## src/rtl/fpu_sig_pkg.sv

```systemverilog
// rtl/fpu_sig_pkg.sv - shared types and constants for the FPU result signature block
package fpu_sig_pkg;

    typedef enum logic [1:0] {
        IDLE = 2'd0,
        RUN  = 2'd1,
        DONE = 2'd2
    } state_e;

    localparam logic [31:0] MISR_POLY = 32'h04C1_1DB7;
    localparam logic [31:0] MISR_SEED = 32'hFFFF_FFFF;

    // One MISR step: CRC-32 style shift with the result folded in afterwards.
    function automatic logic [31:0] misr_next(input logic [31:0] sig, input logic [31:0] data);
        logic [31:0] shifted;
        shifted = {sig[30:0], 1'b0} ^ (sig[31] ? MISR_POLY : 32'h0000_0000);
        return shifted ^ data;
    endfunction

endpackage

```

## src/rtl/fpu_result_signature_if.sv

```systemverilog
// rtl/fpu_result_signature_if.sv - FPU result stream feeding the signature block
interface fpu_result_signature_if;
    logic        res_valid;
    logic [31:0] res;
    logic        zflag;

    modport master (
        output res_valid,
        output res,
        output zflag
    );

    modport slave (
        input res_valid,
        input res,
        input zflag
    );
endinterface

```

## src/rtl/fpu_misr32.sv

```systemverilog
// rtl/fpu_misr32.sv - 32-bit multiple-input signature register
module fpu_misr32
    import fpu_sig_pkg::*;
(
    input  logic        clk,
    input  logic        rst,
    input  logic        clear,
    input  logic        en,
    input  logic [31:0] data,
    output logic [31:0] sig
);

    logic [31:0] sig_q;
    logic [31:0] sig_d;

    always_comb begin
        sig_d = sig_q;
        if (clear) begin
            sig_d = MISR_SEED;
        end else if (en) begin
            sig_d = misr_next(sig_q, data);
        end
    end

    always_ff @(posedge clk) begin
        if (rst) begin
            sig_q <= MISR_SEED;
        end else begin
            sig_q <= sig_d;
        end
    end

    assign sig = sig_q;

endmodule

```

## src/rtl/fpu_result_signature.sv

```systemverilog
// rtl/fpu_result_signature.sv - compacts N_SAMPLES FPU results into a MISR and reports pass/fail
// Optional zero-flag consistency check: FPU_SIG_ZCHECK_EN
module fpu_result_signature
    import fpu_sig_pkg::*;
#(
    parameter int          N_SAMPLES  = 1024,
    parameter logic [31:0] GOLDEN_SIG = 32'h0000_0000,
    localparam int         CW         = $clog2(N_SAMPLES + 1)
) (
    input  logic                   clk,
    input  logic                   rst,
    input  logic                   start,
    fpu_result_signature_if.slave  res_if,
    output logic                   busy,
    output logic                   done,
    output logic                   pass,
    output logic                   zerr,
    output logic [31:0]            signature,
    output logic [CW-1:0]          sample_cnt,
    output logic [CW-1:0]          zcount
);

    state_e          state_q, state_d;
    logic [CW-1:0]   sample_cnt_q, sample_cnt_d;
    logic [CW-1:0]   zcount_q, zcount_d;
    logic            absorb;
    logic            clear;
    logic            last;

    // start is only honoured outside RUN; a sample in the start cycle is never absorbed
    assign absorb = (state_q == RUN) && res_if.res_valid;
    assign clear  = (state_q != RUN) && start;
    assign last   = (sample_cnt_q == CW'(N_SAMPLES - 1));

    always_ff @(posedge clk) begin
        if (rst) begin
            state_q <= IDLE;
        end else begin
            state_q <= state_d;
        end
    end

    always_comb begin
        state_d = state_q;
        case (state_q)
            IDLE:    if (start) state_d = RUN;
            RUN:     if (absorb && last) state_d = DONE;
            DONE:    if (start) state_d = RUN;
            default: state_d = IDLE;
        endcase
    end

    always_comb begin
        busy = (state_q == RUN);
        done = (state_q == DONE);
        pass = (state_q == DONE) && (signature == GOLDEN_SIG) && !zerr;
    end

    always_comb begin
        sample_cnt_d = sample_cnt_q;
        zcount_d     = zcount_q;
        if (clear) begin
            sample_cnt_d = '0;
            zcount_d     = '0;
        end else if (absorb) begin
            sample_cnt_d = sample_cnt_q + CW'(1);
            if (res_if.zflag) begin
                zcount_d = zcount_q + CW'(1);
            end
        end
    end

    always_ff @(posedge clk) begin
        if (rst) begin
            sample_cnt_q <= '0;
            zcount_q     <= '0;
        end else begin
            sample_cnt_q <= sample_cnt_d;
            zcount_q     <= zcount_d;
        end
    end

`ifdef FPU_SIG_ZCHECK_EN
    logic zerr_q, zerr_d;
    logic res_is_zero;

    // Sign bit ignored so both +0 and -0 count as zero
    assign res_is_zero = (res_if.res[30:0] == 31'd0);

    always_comb begin
        zerr_d = zerr_q;
        if (clear) begin
            zerr_d = 1'b0;
        end else if (absorb && (res_if.zflag != res_is_zero)) begin
            zerr_d = 1'b1;
        end
    end

    always_ff @(posedge clk) begin
        if (rst) begin
            zerr_q <= 1'b0;
        end else begin
            zerr_q <= zerr_d;
        end
    end

    assign zerr = zerr_q;
`else
    assign zerr = 1'b0;
`endif

    fpu_misr32 u_misr (
        .clk   (clk),
        .rst   (rst),
        .clear (clear),
        .en    (absorb),
        .data  (res_if.res),
        .sig   (signature)
    );

    assign sample_cnt = sample_cnt_q;
    assign zcount     = zcount_q;

endmodule

```

## src/flat_wrapper.sv

```systemverilog
// flat-port wrapper written by rule: the top's interface ports become plain ports
module fpu_result_signature_flat import fpu_sig_pkg::*;
#(
    parameter int          N_SAMPLES  = 1024,
    parameter logic [31:0] GOLDEN_SIG = 32'h0000_0000,
    localparam int         CW         = $clog2(N_SAMPLES + 1)
)
  (clk, rst, start, busy, done, pass, zerr, signature, sample_cnt, zcount, res_if_res_valid, res_if_res, res_if_zflag);
  fpu_result_signature_if res_if_i ();
  input  logic clk;
  input  logic rst;
  input  logic start;
  output logic busy;
  output logic done;
  output logic pass;
  output logic zerr;
  output logic [31:0] signature;
  output logic [CW-1:0] sample_cnt;
  output logic [CW-1:0] zcount;
  input wire logic [$bits(res_if_i.res_valid)-1:0] res_if_res_valid;
  input wire logic [$bits(res_if_i.res)-1:0] res_if_res;
  input wire logic [$bits(res_if_i.zflag)-1:0] res_if_zflag;
  assign res_if_i.res_valid = res_if_res_valid;
  assign res_if_i.res = res_if_res;
  assign res_if_i.zflag = res_if_zflag;
  fpu_result_signature #(.N_SAMPLES(N_SAMPLES), .GOLDEN_SIG(GOLDEN_SIG)) u_core (.clk(clk), .rst(rst), .start(start), .res_if(res_if_i), .busy(busy), .done(done), .pass(pass), .zerr(zerr), .signature(signature), .sample_cnt(sample_cnt), .zcount(zcount));
endmodule
```

## config.mk

```make
export PLATFORM = ihp-sg13g2
export DESIGN_NAME = fpu_result_signature_flat
export DESIGN_NICKNAME = d
export VERILOG_FILES = /design/src/rtl/fpu_sig_pkg.sv /design/src/rtl/fpu_result_signature_if.sv /design/src/rtl/fpu_misr32.sv /design/src/rtl/fpu_result_signature.sv /design/src/flat_wrapper.sv
export SDC_FILE = /design/constraint.sdc
export NUM_CORES = 1
export LEC_CHECK = 0
export ABC_AREA = 1
export ABC_CLOCK_PERIOD_IN_PS = 1040
export BUFFER_PORTS_ARGS = -buffer_cell sg13g2_buf_2
export CAP_MARGIN = 15
export CORE_ASPECT_RATIO = 0.8
export CORE_MARGIN = 20
export CORE_UTILIZATION = 49
export CTS_CLUSTER_SIZE = 4
export DETAILED_ROUTE_END_ITERATION = 10
export HOLD_SLACK_MARGIN = 0.05
export PLACE_DENSITY = 0.87
export SLEW_MARGIN = 5
export SYNTH_ARGS = -nofsm -noshare
export SYNTH_HDL_FRONTEND = slang
export SYNTH_HIERARCHICAL = 1
export SYNTH_SLANG_ARGS = --single-unit
```

## constraint.sdc

```tcl
create_clock -name clk -period 1.04 [get_ports clk]
set_input_delay 0.104 -clock clk [delete_from_list [all_inputs] [get_ports clk]]
set_output_delay 0.104 -clock clk [all_outputs]
set_load 0.02 [all_outputs]
```

### After elaboration in Yosys (flattened, before gate mapping)

Cells that the tools add are included.

| word-level totals | value |
|---|---|
| logic and storage cells | 28 |
| output and inout bits | 58 |
| input port bits | 37 |
| flip-flop bits (word level) | 56 |

| operators by class | value |
|---|---|
| mux-type cells | 4 |
| bitwise logic cells | 2 |
| reductions and logical operators | 10 |
| eq/ne operators | 6 |
| add/subtract/negate cells | 2 |

Operator list:

| operator | number |
|---|---|
| XOR 32 bit | 2 |
| zero test 32 bit | 1 |
| 2-to-1 mux 27 bit | 1 |
| adder 11 x 1 -> 11 bit (second input constant) | 2 |
| == test 11 x 10 -> 1 bit (second input constant) | 1 |
| inequality test 2 x 1 -> 1 bit (second input constant) | 3 |
| logical AND 1 bit | 4 |
| 2-to-1 mux 2 bit | 2 |
| one-hot mux 2 bit (2 select lines) | 1 |
| AND reduction 2 bit | 2 |
| OR reduction 2 bit | 2 |
| == test 2 x 1 -> 1 bit (second input constant) | 1 |
| == test 2 bit (second input constant) | 1 |
| zero test 2 bit | 1 |

### Longest topological paths before layout

Gate-level depths: netlist of run 1.

| depth | value |
|---|---|
| depth after elaboration | 5 |
| mapped depth | 12 |
| gate-level depth less buffers | 12 |

### Hierarchy

The synthesis of run 1 kept the hierarchy.

By module, submodules not included:

| module | times used | area each (µm²) | cells an instance | sequential area each (µm²) |
|---|---|---|---|---|
| fpu_misr32 | 1 | 3567.1 | 256 | 1567.6 |
| fpu_result_signature | 1 | 2315.2 | 154 | 1175.7 |

### Worst setup path after synthesis of run 1

Ideal clock, no wire load.

| path | value |
|---|---|
| kind | register to register |
| start point | reg u_core.state_q[0] |
| end point | reg u_core.zcount_q[7], in the netlist u_core/zcount[7] |
| clock period less this slack | 1.221 ns |
| cell stages (with the launch flop) | 13 |
| arrival | 1.098 ns |
| required time | 0.916 ns |
| library setup time | 0.124 ns |
| path buffers | 0 |
| setup slack | -0.181 ns |
| cell sequence | dfrbpq_1 inv_4 nor2_2 nand2_2 inv_4 nand2_2 nor3_2 nand2_2 nor2b_2 nand2_2 nor2b_2 xnor2_1 nor2_1 |

| on the way | value |
|---|---|
| longest elaborated chain between the ends | 3 |
| elaborated cells on any way between the ends | 6 |
| classes of those cells | eq/ne (2); reduce/logical (4) |

RTL lines:

| item | RTL line | RTL |
|---|---|---|
| start: declaration | fpu_result_signature.sv:23 | `state_e state_q, state_d;` |
| start signal: assignment | fpu_result_signature.sv:39 | `state_q <= state_d;` |
| == test 2 x 1 -> 1 bit | -- |  |
| net busy | flat_wrapper.sv:13 | `output logic busy;` |
| logical AND 1 bit | fpu_result_signature.sv:31 | `assign absorb = (state_q == RUN) && res_if.res_valid;` |
| net u_core.absorb | fpu_result_signature.sv:26 | `logic absorb;` |
| AND reduction 2 bit (no line) | -- |  |
| end signal: assignment | fpu_result_signature.sv:79 | `zcount_q <= zcount_d;` |
| end: declaration | fpu_result_signature.sv:25 | `logic [CW-1:0] zcount_q, zcount_d;` |

The timed path passes the listed nets, and every way through them passes these cells.
A chain may end at the register's enable or synchronous reset.

### Worst setup path after layout of run 1

| path | value |
|---|---|
| start point | reg u_core.sample_cnt_q[1], in the netlist u_core/sample_cnt[1] |
| end point | reg u_core.sample_cnt_q[10], in the netlist u_core/sample_cnt[10] |

| on the way | value |
|---|---|
| longest elaborated chain between the ends | 1 |

RTL lines:

| item | RTL line | RTL |
|---|---|---|
| start: declaration | fpu_result_signature.sv:24 | `logic [CW-1:0] sample_cnt_q, sample_cnt_d;` |
| start signal: assignment | fpu_result_signature.sv:78 | `sample_cnt_q <= sample_cnt_d;` |
| adder 11 x 1 -> 11 bit | fpu_result_signature.sv:66 | `sample_cnt_d = sample_cnt_q + CW'(1);` |

No other way between the ends.

==> results_dict.tcl, run 1 <==
set metrics [dict create \
    status "finished with violations" \
    violations_in_the_final_reports "setup timing" \
    drv_cap 0 \
    final.setup_skew_ps 4.30 \
    synthesis.yosys.warnings 5 \
    least_setup_slack_across_all_paths_after_layout_ps -206 \
    grt_antenna_before_repair 0 \
    grt_pass1_wl_um 21400 \
    clkLatencyLatePin_ps 240 \
    leading_cell_type_in_the_layout_fill_and_taps_excluded "sg13g2_buf_2" \
    min_path_cells 3 \
    dr_wl_metal4_um 554 \
    wl_per_cell_um 22.6 \
    critical-path-top-delay-family "simple AND/OR/NAND/NOR gates" \
    ys_types 32 \
    place_congestion 0.555 \
    synthToLayoutAreaGrowth_pct 43.2 \
    avgSynthCellArea_um2 14.3 \
    grt_overflow 0 \
    internal-power_mw 3.45 \
    timing.final.max_slew_violations 0 \
    power-per-cell-area_mw_per_mm2 507 \
    synth-seq-cells 56 \
    post-layout-total-power_mw 4.27 \
    ios 95 \
    maximum_number_of_pins_on_one_net_before_global_route_repair 9 \
    synth_top_area_share_pct 46.6 \
    max_buffers_root_to_sink 2 \
    design.core.area_mm2 0.0115 \
    synthFlopType "sg13g2_dfrbpq_1" \
    gr-usage-metal3_pct 12.3 \
    timing.rr.end "u_core/sample_cnt[10]" \
    drt-pass1-iter-count 4 \
    die_area_mm2 0.0224 \
    die_span_x_um 163 \
    synth_sequential_area_ratio_pct 46.6 \
    worst_r2r_path_depth 10 \
    sum_of_buffers_and_inverters_on_the_critical_path 0 \
    antenna_cells 0 \
    placementRows 25 \
    start_util_pct 51.1 \
    netlist_top_cells_area "sg13g2_dfrbpq_1 (47%), sg13g2_nand2_1 (12%), sg13g2_nand3_1 (7.6%)" \
    route.layer.metal2.wl_um 8200 \
    hp-start "res_if_res[17]" \
    grt.total_usage_pct 8.26 \
    power.switching_fraction_pct 19.2 \
    route.vias.total 3493 \
    final_nets 689 \
    drc 0 \
    placement_stage_cell_area_mm2 0.00746 \
    min_period_ps 1250 \
    crit_path_frequent_cell "sg13g2_nand2_2" \
    p_leak_nw 250 \
    use_metal4_pct 0.302 \
    power.share.clock_pct 20.5 \
    synthDominantAreaCellType "sg13g2_dfrbpq_1" \
    seqPwrFrac_pct 66.3 \
    detail_route.iter0.violations 243 \
    clock_tree.root_cell "sg13g2_buf_4" \
    cts_made_buffers 9 \
    ant_nets 0 \
    numPlacedInstances 615 \
    critical_path.cell_chain "nand3_1 > nor2b_1 > nand2_2 > nor2b_2 > nand2_2 > nor3_2 > nand2_2 > nor2_2 > nor2_2 > nor3_2" \
    fanout_violations 0 \
    fin_area_mm2 0.00842 \
    n_fill_cell 544 \
    worst-slew-pin-transition_ps 186 \
    worstReg2RegStart "u_core/sample_cnt[1]" \
    synth_area_mm2 0.00588 \
    fmax_mhz 803 \
    routed_wl_um 14900 \
    finalHoldViolCount 0 \
    cp_slowest_stage_delay_ps 190 \
    clk_sink_count 56 \
    grtUsagemetal2_pct 21.5 \
    arrival_ps 1360 \
    final.setup.tns_ps -970 \
    dieHeight_um 138 \
    min_period_over_period_pct 120 \
    timing.setup.critical_path_class "register to register" \
    detailed_place_hpwl_um 11300 \
    final_util_pct 73.1 \
    stdcell_count 657 \
    critPathCaptureType "register" \
    power_switching_mw 0.819 \
    irDropWorstVdd_mv 17.9 \
    reg2reg_setup_slack_ps -210 \
    drive_above_1_share_pct 34.1 \
    rsz0062_at_grt "true" \
    io_buffer_count 93 \
    cts_tree "done" \
    holdWs_ps 65.6 \
    drt-vias-per-instance 5.32 \
    final_cell_mix "sg13g2_buf_2 (109), sg13g2_nand2_1 (92), sg13g2_buf_1 (66)" \
    pre_cts_ws_ps -119 \
    setup-violations-final 12 \
    num_tap_cells 0 \
    ctsHtreeMaxLevel 3 \
    first_global_vias 3420 \
    critical-path-slowest-cell "sg13g2_dfrbpq_1" \
    crit_path_start_kind "register" \
    netlist_instances 410 \
    route.metal3.wl_um 6110 \
    worstHoldEndpoint "u_core/u_misr/sig[17]" \
    clkSlewWorstSetupHoldPaths_ps 60 \
    top_usage_layer "Metal2" \
    crit_required_ps 1160 \
    hold_path_class "input pin to register" \
    path_max_fanout 3 \
    relSlewSlack_pct 92.6 \
    p_comb_share_pct 13.1 \
]
## worst max-delay path by stage
stage / from / to / slack (ps) / cells past startpoint
global placement: u_core/state_q[0] / u_core/sample_cnt[10] / -20 / 12
detailed placement: u_core/zcount[1] / u_core/zcount[10] / -120 / 9
CTS: u_core/u_misr/sig[30] / pass / -170 / 5
global route: u_core/sample_cnt[0] / u_core/sample_cnt[10] / -300 / 10
floorplan: u_core/state_q[0] / u_core/zcount[7] / -170 / 12
finish: u_core/sample_cnt[1] / u_core/sample_cnt[10] / -210 / 10
## what timing repair did
action,CTS,global route
setup endpoints to repair,34,52
pin swaps,11,28
hold endpoints to repair,2,2
setup buffers,15,18
gates resized for setup,22,80
hold buffers,2,2
## layer usage
metal | vias up | part of all wire [%]
Metal1 | 1828 | -
Metal2 | 1556 | 55
Metal3 | 109 | 41
Metal4 | 0 | 3.7
Metal5 | - | 0
## synthesized netlist by cell type, types with 3 or more instances
library cell / number
sg13g2_buf_1: 3
sg13g2_a21oi_1: 29
sg13g2_nor2_2: 3
sg13g2_nor3_1: 20
sg13g2_nand2_1: 98
sg13g2_nand4_1: 4
sg13g2_nand3_1: 49
sg13g2_nor2b_2: 3
sg13g2_buf_8: 10
sg13g2_inv_4: 3
sg13g2_a21oi_2: 10
sg13g2_nor4_1: 7
sg13g2_nand2_2: 6
sg13g2_inv_1: 43
sg13g2_dfrbpq_1: 56
sg13g2_nor2b_1: 3
sg13g2_nor2_1: 23
sg13g2_o21ai_1: 20
## sequential cells by signal, summed over array words and instances, names as in the netlist
| register | flops |
|---|---|
| u_core/u_misr/sig | 32 |
| u_core/state_q | 2 |
| u_core/sample_cnt | 11 |
| u_core/zcount | 11 |
## final cells by class
cell class / instances / area [um2] / share of cell area, %
flip-flops and latches: 56 / 2750 / 32.7
multi-input cells: 287 / 2800 / 33.2
inverters: 48 / 310 / 3.68
clock buffers: 16 / 181 / 2.15
tie cells: 57 / 414 / 4.91
repair buffers: 193 / 1970 / 23.4
## power by group through the flow
stage,combinational [mW],clock [mW],sequential [mW]
4_1_cts,0.461,0.887,2.83
5_1_grt,0.609,0.970,2.83
3_3_place_gp,0.427,0,2.87
2_1_floorplan,0.236,0,2.91
3_5_place_dp,0.442,0,2.87
6_report,0.560,0.878,2.84
## cells by family after synthesis
group | share of synthesized area (%)
other | 0.370
xor gates and xnor gates | 0.740
buffers and inverters | 9.90
and+or+nand+nor | 32.3
AOI/OAI and AO/OA | 10.0
DFF | 46.6
## worst reg2reg max path: stages, from the launching register on
cell	delay (ps)
sg13g2_dfrbpq_1	190
sg13g2_nand3_1	140
sg13g2_nor2b_1	120
sg13g2_nand2_2	80
sg13g2_nor2b_2	70
sg13g2_nand2_2	60
sg13g2_nor3_2	120
sg13g2_nand2_2	100
sg13g2_nor2_2	100
sg13g2_nor2_2	50
sg13g2_nor3_2	80
No activity file was read; power rests on OpenSTA's default activity.
==> run 2, diff against run 1 <==
--- a/config.mk
+++ b/config.mk
@@ -11,13 +11,14 @@
 export CAP_MARGIN = 15
 export CORE_ASPECT_RATIO = 0.8
 export CORE_MARGIN = 20
-export CORE_UTILIZATION = 49
+export CORE_UTILIZATION = 35
 export CTS_CLUSTER_SIZE = 4
 export DETAILED_ROUTE_END_ITERATION = 10
-export HOLD_SLACK_MARGIN = 0.05
-export PLACE_DENSITY = 0.87
+export HOLD_SLACK_MARGIN = 0.03
+export PLACE_DENSITY = 0.68
 export SLEW_MARGIN = 5
 export SYNTH_ARGS = -nofsm -noshare
 export SYNTH_HDL_FRONTEND = slang
 export SYNTH_HIERARCHICAL = 1
 export SYNTH_SLANG_ARGS = --single-unit
+export TNS_END_PERCENT = 5
==> run 2 against run 1 <==
  * The flow still finishes with violations (setup timing)
  * Final cell count is 4.7% lower
  * Die area is 29% higher
  * Fmax is 10% higher
  * Non-clock buffer count is 24 lower
  * First-iteration DRC count is 56% lower
  * Sequential share of layout area is 2.7 points higher
  * Setup slack better by 110 ps
  * Largest power group unchanged
  * Highest routed layer unchanged
==> results_dict.tcl, run 2 (same netlist as run 1, synthesis figures left out) <==
set metrics [dict create \
    placementRows 29 \
    fin_area_mm2 0.00777 \
    design.core.area_mm2 0.0158 \
    critical-path-top-delay-family "simple AND/OR/NAND/NOR gates" \
    grt_antenna_before_repair 0 \
    irDropWorstVdd_mv 10.1 \
    grt_pass1_wl_um 20300 \
    arrival_ps 1170 \
    drt-vias-per-instance 5.12 \
    route.vias.total 3208 \
    grt_overflow 0 \
    timing.final.max_slew_violations 0 \
    worstReg2RegStart "u_core/state_q[0]" \
    cts_tree "done" \
    sum_of_buffers_and_inverters_on_the_critical_path 2 \
    clkSlewWorstSetupHoldPaths_ps 30 \
    clkLatencyLatePin_ps 170 \
    placement_stage_cell_area_mm2 0.00744 \
    synthToLayoutAreaGrowth_pct 32.1 \
    cp_slowest_stage_delay_ps 200 \
    crit_required_ps 1080 \
    status "finished with violations" \
    wl_per_cell_um 21.3 \
    max_buffers_root_to_sink 2 \
    least_setup_slack_across_all_paths_after_layout_ps -91.5 \
    detail_route.iter0.violations 106 \
    violations_in_the_final_reports "setup timing" \
    crit_path_frequent_cell "sg13g2_nand2_2" \
    worst_setup_path_startpoint "u_core/state_q[0]" \
    grt.total_usage_pct 6.12 \
    dr_wl_metal4_um 236 \
    fmax_mhz 884 \
    power-per-cell-area_mw_per_mm2 571 \
    holdWs_ps 83.9 \
    route.metal3.wl_um 6550 \
    final_cell_mix "sg13g2_buf_2 (100), sg13g2_nand2_1 (96), sg13g2_buf_1 (62)" \
    clk_sink_count 56 \
    drc 0 \
    critical_path_depth 12 \
    ctsHoldBuffers 0 \
    antenna_cells 0 \
    reg2reg_setup_slack_ps -90 \
    critical_path.cell_chain "inv_4 > nor2_2 > nand2_2 > inv_4 > nand2_2 > nor2b_2 > nand2_2 > nor3_2 > nand2_2 > nor2_2 > nor2_2 > nor3_2" \
    detailed_place_hpwl_um 11100 \
    min_period_over_period_pct 109 \
    route.layer.metal2.wl_um 6580 \
    rsz0062_at_grt "true" \
    clock_tree.root_cell "sg13g2_buf_8" \
    hold_path_class "input pin to register" \
    dieHeight_um 156 \
    die_area_mm2 0.0288 \
    timing.setup.critical_path_class "register to register" \
    relSlewSlack_pct 92.1 \
    place_congestion 0.531 \
    drive_above_1_share_pct 25.6 \
    worstSetupEndpoint "u_core/sample_cnt[10]" \
    routed_wl_um 13400 \
    num_tap_cells 0 \
    first_global_vias 3253 \
    pre_cts_ws_ps -67.7 \
    finalHoldViolCount 0 \
    maximum_number_of_pins_on_one_net_before_global_route_repair 9 \
    final_nets 665 \
    ant_nets 0 \
    drv_cap 0 \
    largest_register_ffs 32 \
    leading_cell_type_in_the_layout_fill_and_taps_excluded "sg13g2_buf_2" \
    drt-pass1-iter-count 4 \
    stdcell_count 626 \
    final.setup_skew_ps 2.95 \
    die_span_x_um 185 \
    numPlacedInstances 616 \
    worst_r2r_path_depth 12 \
    ctsHtreeMaxLevel 3 \
    cts_made_buffers 9 \
    critical-path-slowest-cell "sg13g2_dfrbpq_2" \
    path_max_fanout 3 \
    n_fill_cell 970 \
    start_util_pct 37.1 \
    ios 95 \
    setup-violations-final 9 \
    timing.rr.end "u_core/sample_cnt[10]" \
    p_leak_nw 539 \
    crit_path_start_kind "register" \
    worst-slew-pin-transition_ps 198 \
    io_buffer_count 93 \
    min_period_ps 1130 \
    fanout_violations 0 \
    final_util_pct 49.1 \
    critPathCaptureType "register" \
]
-- run 2: cell types whose count changed in the layout (fill, tap and decap cells not counted), moves of 9 or more --
cell and delta:
sg13g2_a21oi_2 -11, sg13g2_nor3_1 +11, sg13g2_nor3_2 -11, sg13g2_buf_4 -11, sg13g2_buf_2 -9, sg13g2_a21oi_1 +11
-- run 2: worst reg2reg max path: stages, from the launching register on --
cell and delay, ps:
sg13g2_dfrbpq_2 200, sg13g2_inv_4 30, sg13g2_nor2_2 50, sg13g2_nand2_2 70, sg13g2_inv_4 50, sg13g2_nand2_2 60
sg13g2_nor2b_2 70, sg13g2_nand2_2 60, sg13g2_nor3_2 90, sg13g2_nand2_2 90, sg13g2_nor2_2 90, sg13g2_nor2_2 60
sg13g2_nor3_2 80
-- run 2: how the worst min path moves through the flow --
| stage | slack [ps] | start | cells past startpoint | endpoint |
|---|---|---|---|---|
| floorplan | 160 | rst | 1 | u_core/state_q[0] |
| global placement | 260 | rst | 2 | u_core/state_q[0] |
| detailed placement | 260 | rst | 2 | u_core/state_q[0] |
| CTS | 70 | rst | 2 | u_core/state_q[0] |
| global route | 80 | rst | 2 | u_core/state_q[0] |
| finish | 80 | rst | 2 | u_core/state_q[0] |
-- run 2: metal layers --
metal	vias up	global-route usage (%)	share of wire, %
Metal1	1771	-	-
Metal2	1391	13.8	49
Metal3	46	11.0	49
Metal4	0	0	1.8
Metal5	-	0	0
-- run 2: area by class of cell --
cell class / instances / area (um2) / share of cell area, %
Clock buffer: 9 / 212 / 2.73
Inverter: 48 / 296 / 3.81
Multi-Input combinational cell: 287 / 2620 / 33.7
Sequential cell: 56 / 2750 / 35.3
Tie cell: 57 / 414 / 5.32
Timing Repair Buffer: 169 / 1490 / 19.1
-- run 2: repair_timing --
action,CTS,global route
setup buffers,0,1
resized for setup,9,11
gates cloned,0,0
pin swaps,4,2
endpoints found under the setup margin,35,52
-- run 2: per-stage QoR --
stage / setup TNS (ps) / power, mW
floorplan: -855 / 3.14
finish: -283 / 4.44
global route: -2960 / 4.61
global placement: -93.2 / 3.30
detailed placement: -494 / 3.32
CTS: -216 / 4.48
-- run 2: power breakdown --
part	internal, mW	switching (mW)
Sequential	2.82	0.0259
Clock	0.637	0.497
Combinational	0.178	0.277
==> run 3, diff against run 2 <==
--- a/config.mk
+++ b/config.mk
@@ -5,17 +5,16 @@
 export SDC_FILE = /design/constraint.sdc
 export NUM_CORES = 1
 export LEC_CHECK = 0
-export ABC_AREA = 1
 export ABC_CLOCK_PERIOD_IN_PS = 1040
-export BUFFER_PORTS_ARGS = -buffer_cell sg13g2_buf_2
 export CAP_MARGIN = 15
 export CORE_ASPECT_RATIO = 0.8
 export CORE_MARGIN = 20
 export CORE_UTILIZATION = 35
 export CTS_CLUSTER_SIZE = 4
 export DETAILED_ROUTE_END_ITERATION = 10
+export DONT_BUFFER_PORTS = 1
 export HOLD_SLACK_MARGIN = 0.03
-export PLACE_DENSITY = 0.68
+export PLACE_DENSITY = 0.61
 export SLEW_MARGIN = 5
 export SYNTH_ARGS = -nofsm -noshare
 export SYNTH_HDL_FRONTEND = slang
==> run 3 against run 2 <==
  * Via count is 25% lower
  * Worst hold slack worse by 42 ps
  * Clock skew hardly changed
  * Sequential power hardly changed
  * The flow still finishes with violations (setup timing)
==> results_dict.tcl, run 3 <==
set metrics [dict create \
    status "finished with violations" \
    violations_in_the_final_reports "setup timing" \
    timing.setup.critical_path_class "register to primary output" \
    critPathCaptureType "primary output" \
    leading_cell_type_in_the_layout_fill_and_taps_excluded "sg13g2_buf_1" \
    wl_per_cell_um 27.0 \
    irDropWorstVdd_mv 3.28 \
    cts_made_buffers 9 \
    synth_area_mm2 0.00557 \
    crit_required_ps 940 \
    clock_tree.root_cell "sg13g2_buf_8" \
    synthFlopType "sg13g2_dfrbpq_1" \
    power-per-cell-area_mw_per_mm2 641 \
    drc 0 \
    timing.final.max_slew_violations 0 \
    synthToLayoutAreaGrowth_pct 23.4 \
    setup-violations-final 1 \
    fanout_violations 0 \
    min_path_cells 2 \
    avgSynthCellArea_um2 17.2 \
    ys_types 30 \
    clk_sink_count 56 \
    drt-pass1-iter-count 4 \
    worstHoldEndpoint "u_core/state_q[0]" \
    numPlacedInstances 435 \
    finalHoldViolCount 0 \
    clkLatencyLatePin_ps 170 \
    drt-vias-per-instance 5.37 \
    dieHeight_um 153 \
    n_fill_cell 944 \
    ctsHtreeMaxLevel 3 \
    worst_setup_path_startpoint "u_core/u_misr/sig[11]" \
    grt_antenna_before_repair 0 \
    die_span_x_um 181 \
    min_period_ps 1160 \
    first_global_vias 2507 \
    antenna_cells 0 \
    detailed_place_hpwl_um 9860 \
    hold_path_class "input pin to register" \
    die_area_mm2 0.0277 \
    worst_r2r_path_depth 5 \
    design.core.area_mm2 0.0154 \
    least_setup_slack_across_all_paths_after_layout_ps -120 \
    crit_path_start_kind "register" \
    synth.top_cells.by_count "sg13g2_dfrbpq_1 (56), sg13g2_xnor2_1 (29), sg13g2_nand2_1 (27)" \
    stdcell_count 447 \
    worst-slew-pin-transition_ps 235 \
    ios 95 \
    p_leak_nw 563 \
    min_period_over_period_pct 112 \
    placementRows 29 \
    final_cell_mix "sg13g2_buf_1 (57), sg13g2_tiehi (56), sg13g2_dfrbpq_1 (52)" \
    grt_overflow 0 \
    timing.rr.end "u_core/zcount[5]" \
    path_max_fanout 2 \
    fmax_mhz 862 \
    worstReg2RegStart "u_core/zcount[0]" \
    ant_nets 0 \
    place_congestion 0.525 \
    reg2reg_setup_slack_ps 10 \
    start_util_pct 36.1 \
    drv_cap 0 \
    maximum_number_of_pins_on_one_net_before_global_route_repair 9 \
    routed_wl_um 12100 \
    cts_tree "done" \
    synth_top_area_share_pct 49.2 \
    max_buffers_root_to_sink 2 \
    yosysMostFrequentCell "sg13g2_dfrbpq_1" \
    synthDominantAreaCellType "sg13g2_dfrbpq_1" \
    final.setup_skew_ps 2.47 \
    rsz0062_at_grt "true" \
    largest_register_ffs 32 \
    synth_sequential_area_ratio_pct 49.2 \
    netlist_top_cells_area "sg13g2_dfrbpq_1 (49%), sg13g2_xnor2_1 (7.6%), sg13g2_xor2_1 (5.7%)" \
    final_nets 486 \
    synthesis.yosys.warnings 5 \
    arrival_ps 1060 \
    hp-start "start" \
    relSlewSlack_pct 90.6 \
    grt_pass1_wl_um 18100 \
    num_tap_cells 0 \
    grt.total_usage_pct 5.87 \
    synth-seq-cells 56 \
    io_buffer_count 0 \
    route.vias.total 2402 \
    final.setup.tns_ps -120 \
    netlist_instances 324 \
    clkSlewWorstSetupHoldPaths_ps 30 \
    drive_above_1_share_pct 12.5 \
    detail_route.iter0.violations 96 \
]
-- run 3: changes by cell type after synthesis, moves of 9 or more --
cell and delta:
sg13g2_a21oi_2 -10, sg13g2_inv_1 -32, sg13g2_mux2_1 +14, sg13g2_nand2_1 -71, sg13g2_nand2b_1 +14, sg13g2_nand3_1 -31
sg13g2_nor2b_1 +17, sg13g2_nor3_1 -15, sg13g2_nor4_1 +9, sg13g2_o21ai_1 -18, sg13g2_xnor2_1 +27, sg13g2_xor2_1 +21
-- run 3: worst max-delay path by stage --
stage / to / slack [ps] / cells after the start
after floorplan: u_core/zcount[10] / 50 / 5
after global placement: pass / -40 / 4
after detailed placement: u_core/u_misr/sig[2] / -60 / 6
after CTS: pass / -160 / 4
after global routing: pass / -210 / 4
final: pass / -120 / 4
-- run 3: power breakdown --
| group | total (mW) | switching [mW] | internal, mW |
|---|---|---|---|
| registers | 2.86 | 0.0311 | 2.83 |
| clock network | 1.15 | 0.508 | 0.638 |
| logic | 0.405 | 0.225 | 0.180 |
| total | 4.41 | 0.764 | 3.65 |
-- run 3: cells by family after synthesis --
family	Yosys count	share of synthesized area, %
flops	56	49.2
buf+inv	30	4.95
other cells	3	0.391
mux	14	4.56
simple gates	143	23.1
compound gates	27	4.53
xor+xnor	51	13.3
-- run 3: critical path, cell delays in order (launching register included) --
cell	delay [ps]
sg13g2_dfrbpq_1	180
sg13g2_nor4_1	160
sg13g2_nand4_1	190
sg13g2_nor4_2	120
sg13g2_and4_2	230
-- run 3: final cells by class --
| cell class | instances | area [um2] | area share [%] |
|---|---|---|---|
| multi-input combinational | 235 | 2680 | 39.0 |
| timing repair buffer | 79 | 755 | 11.0 |
| inverter | 11 | 61.7 | 0.897 |
| sequential | 56 | 2750 | 40.0 |
| clock buffer | 9 | 212 | 3.09 |
| tie | 57 | 414 | 6.02 |
-- run 3: layer usage --
layer | up-vias | wire length, um | GRT usage [%]
Metal1 | 1315 | - | -
Metal3 | 20 | 5030 | 8.99
Metal4 | 0 | 65 | 0
Metal2 | 1067 | 6960 | 15.2
Metal5 | - | 0 | 0
-- run 3: timing repair --
item,in CTS,in global routing
setup endpoints to repair,34,49
hold buffers,1,0
pin swaps,5,3
setup buffers,1,1
endpoints found under the hold margin,2,0
gates resized for setup,17,13
cloned,0,0
-- run 3: per-stage QoR --
stage	utilization, %	area (um2)	setup WS [ps]	hold WS (ps)	power (mW)
after floorplan	-	5960	48.4	157	3.15
after CTS	43.9	6770	-156	30.7	4.45
after detailed placement	41.8	6450	-56.3	162	3.27
after global routing	44.6	6880	-211	37.2	4.58
after global placement	41.8	6450	-35.6	162	3.26
final	44.6	6880	-120	42.0	4.41
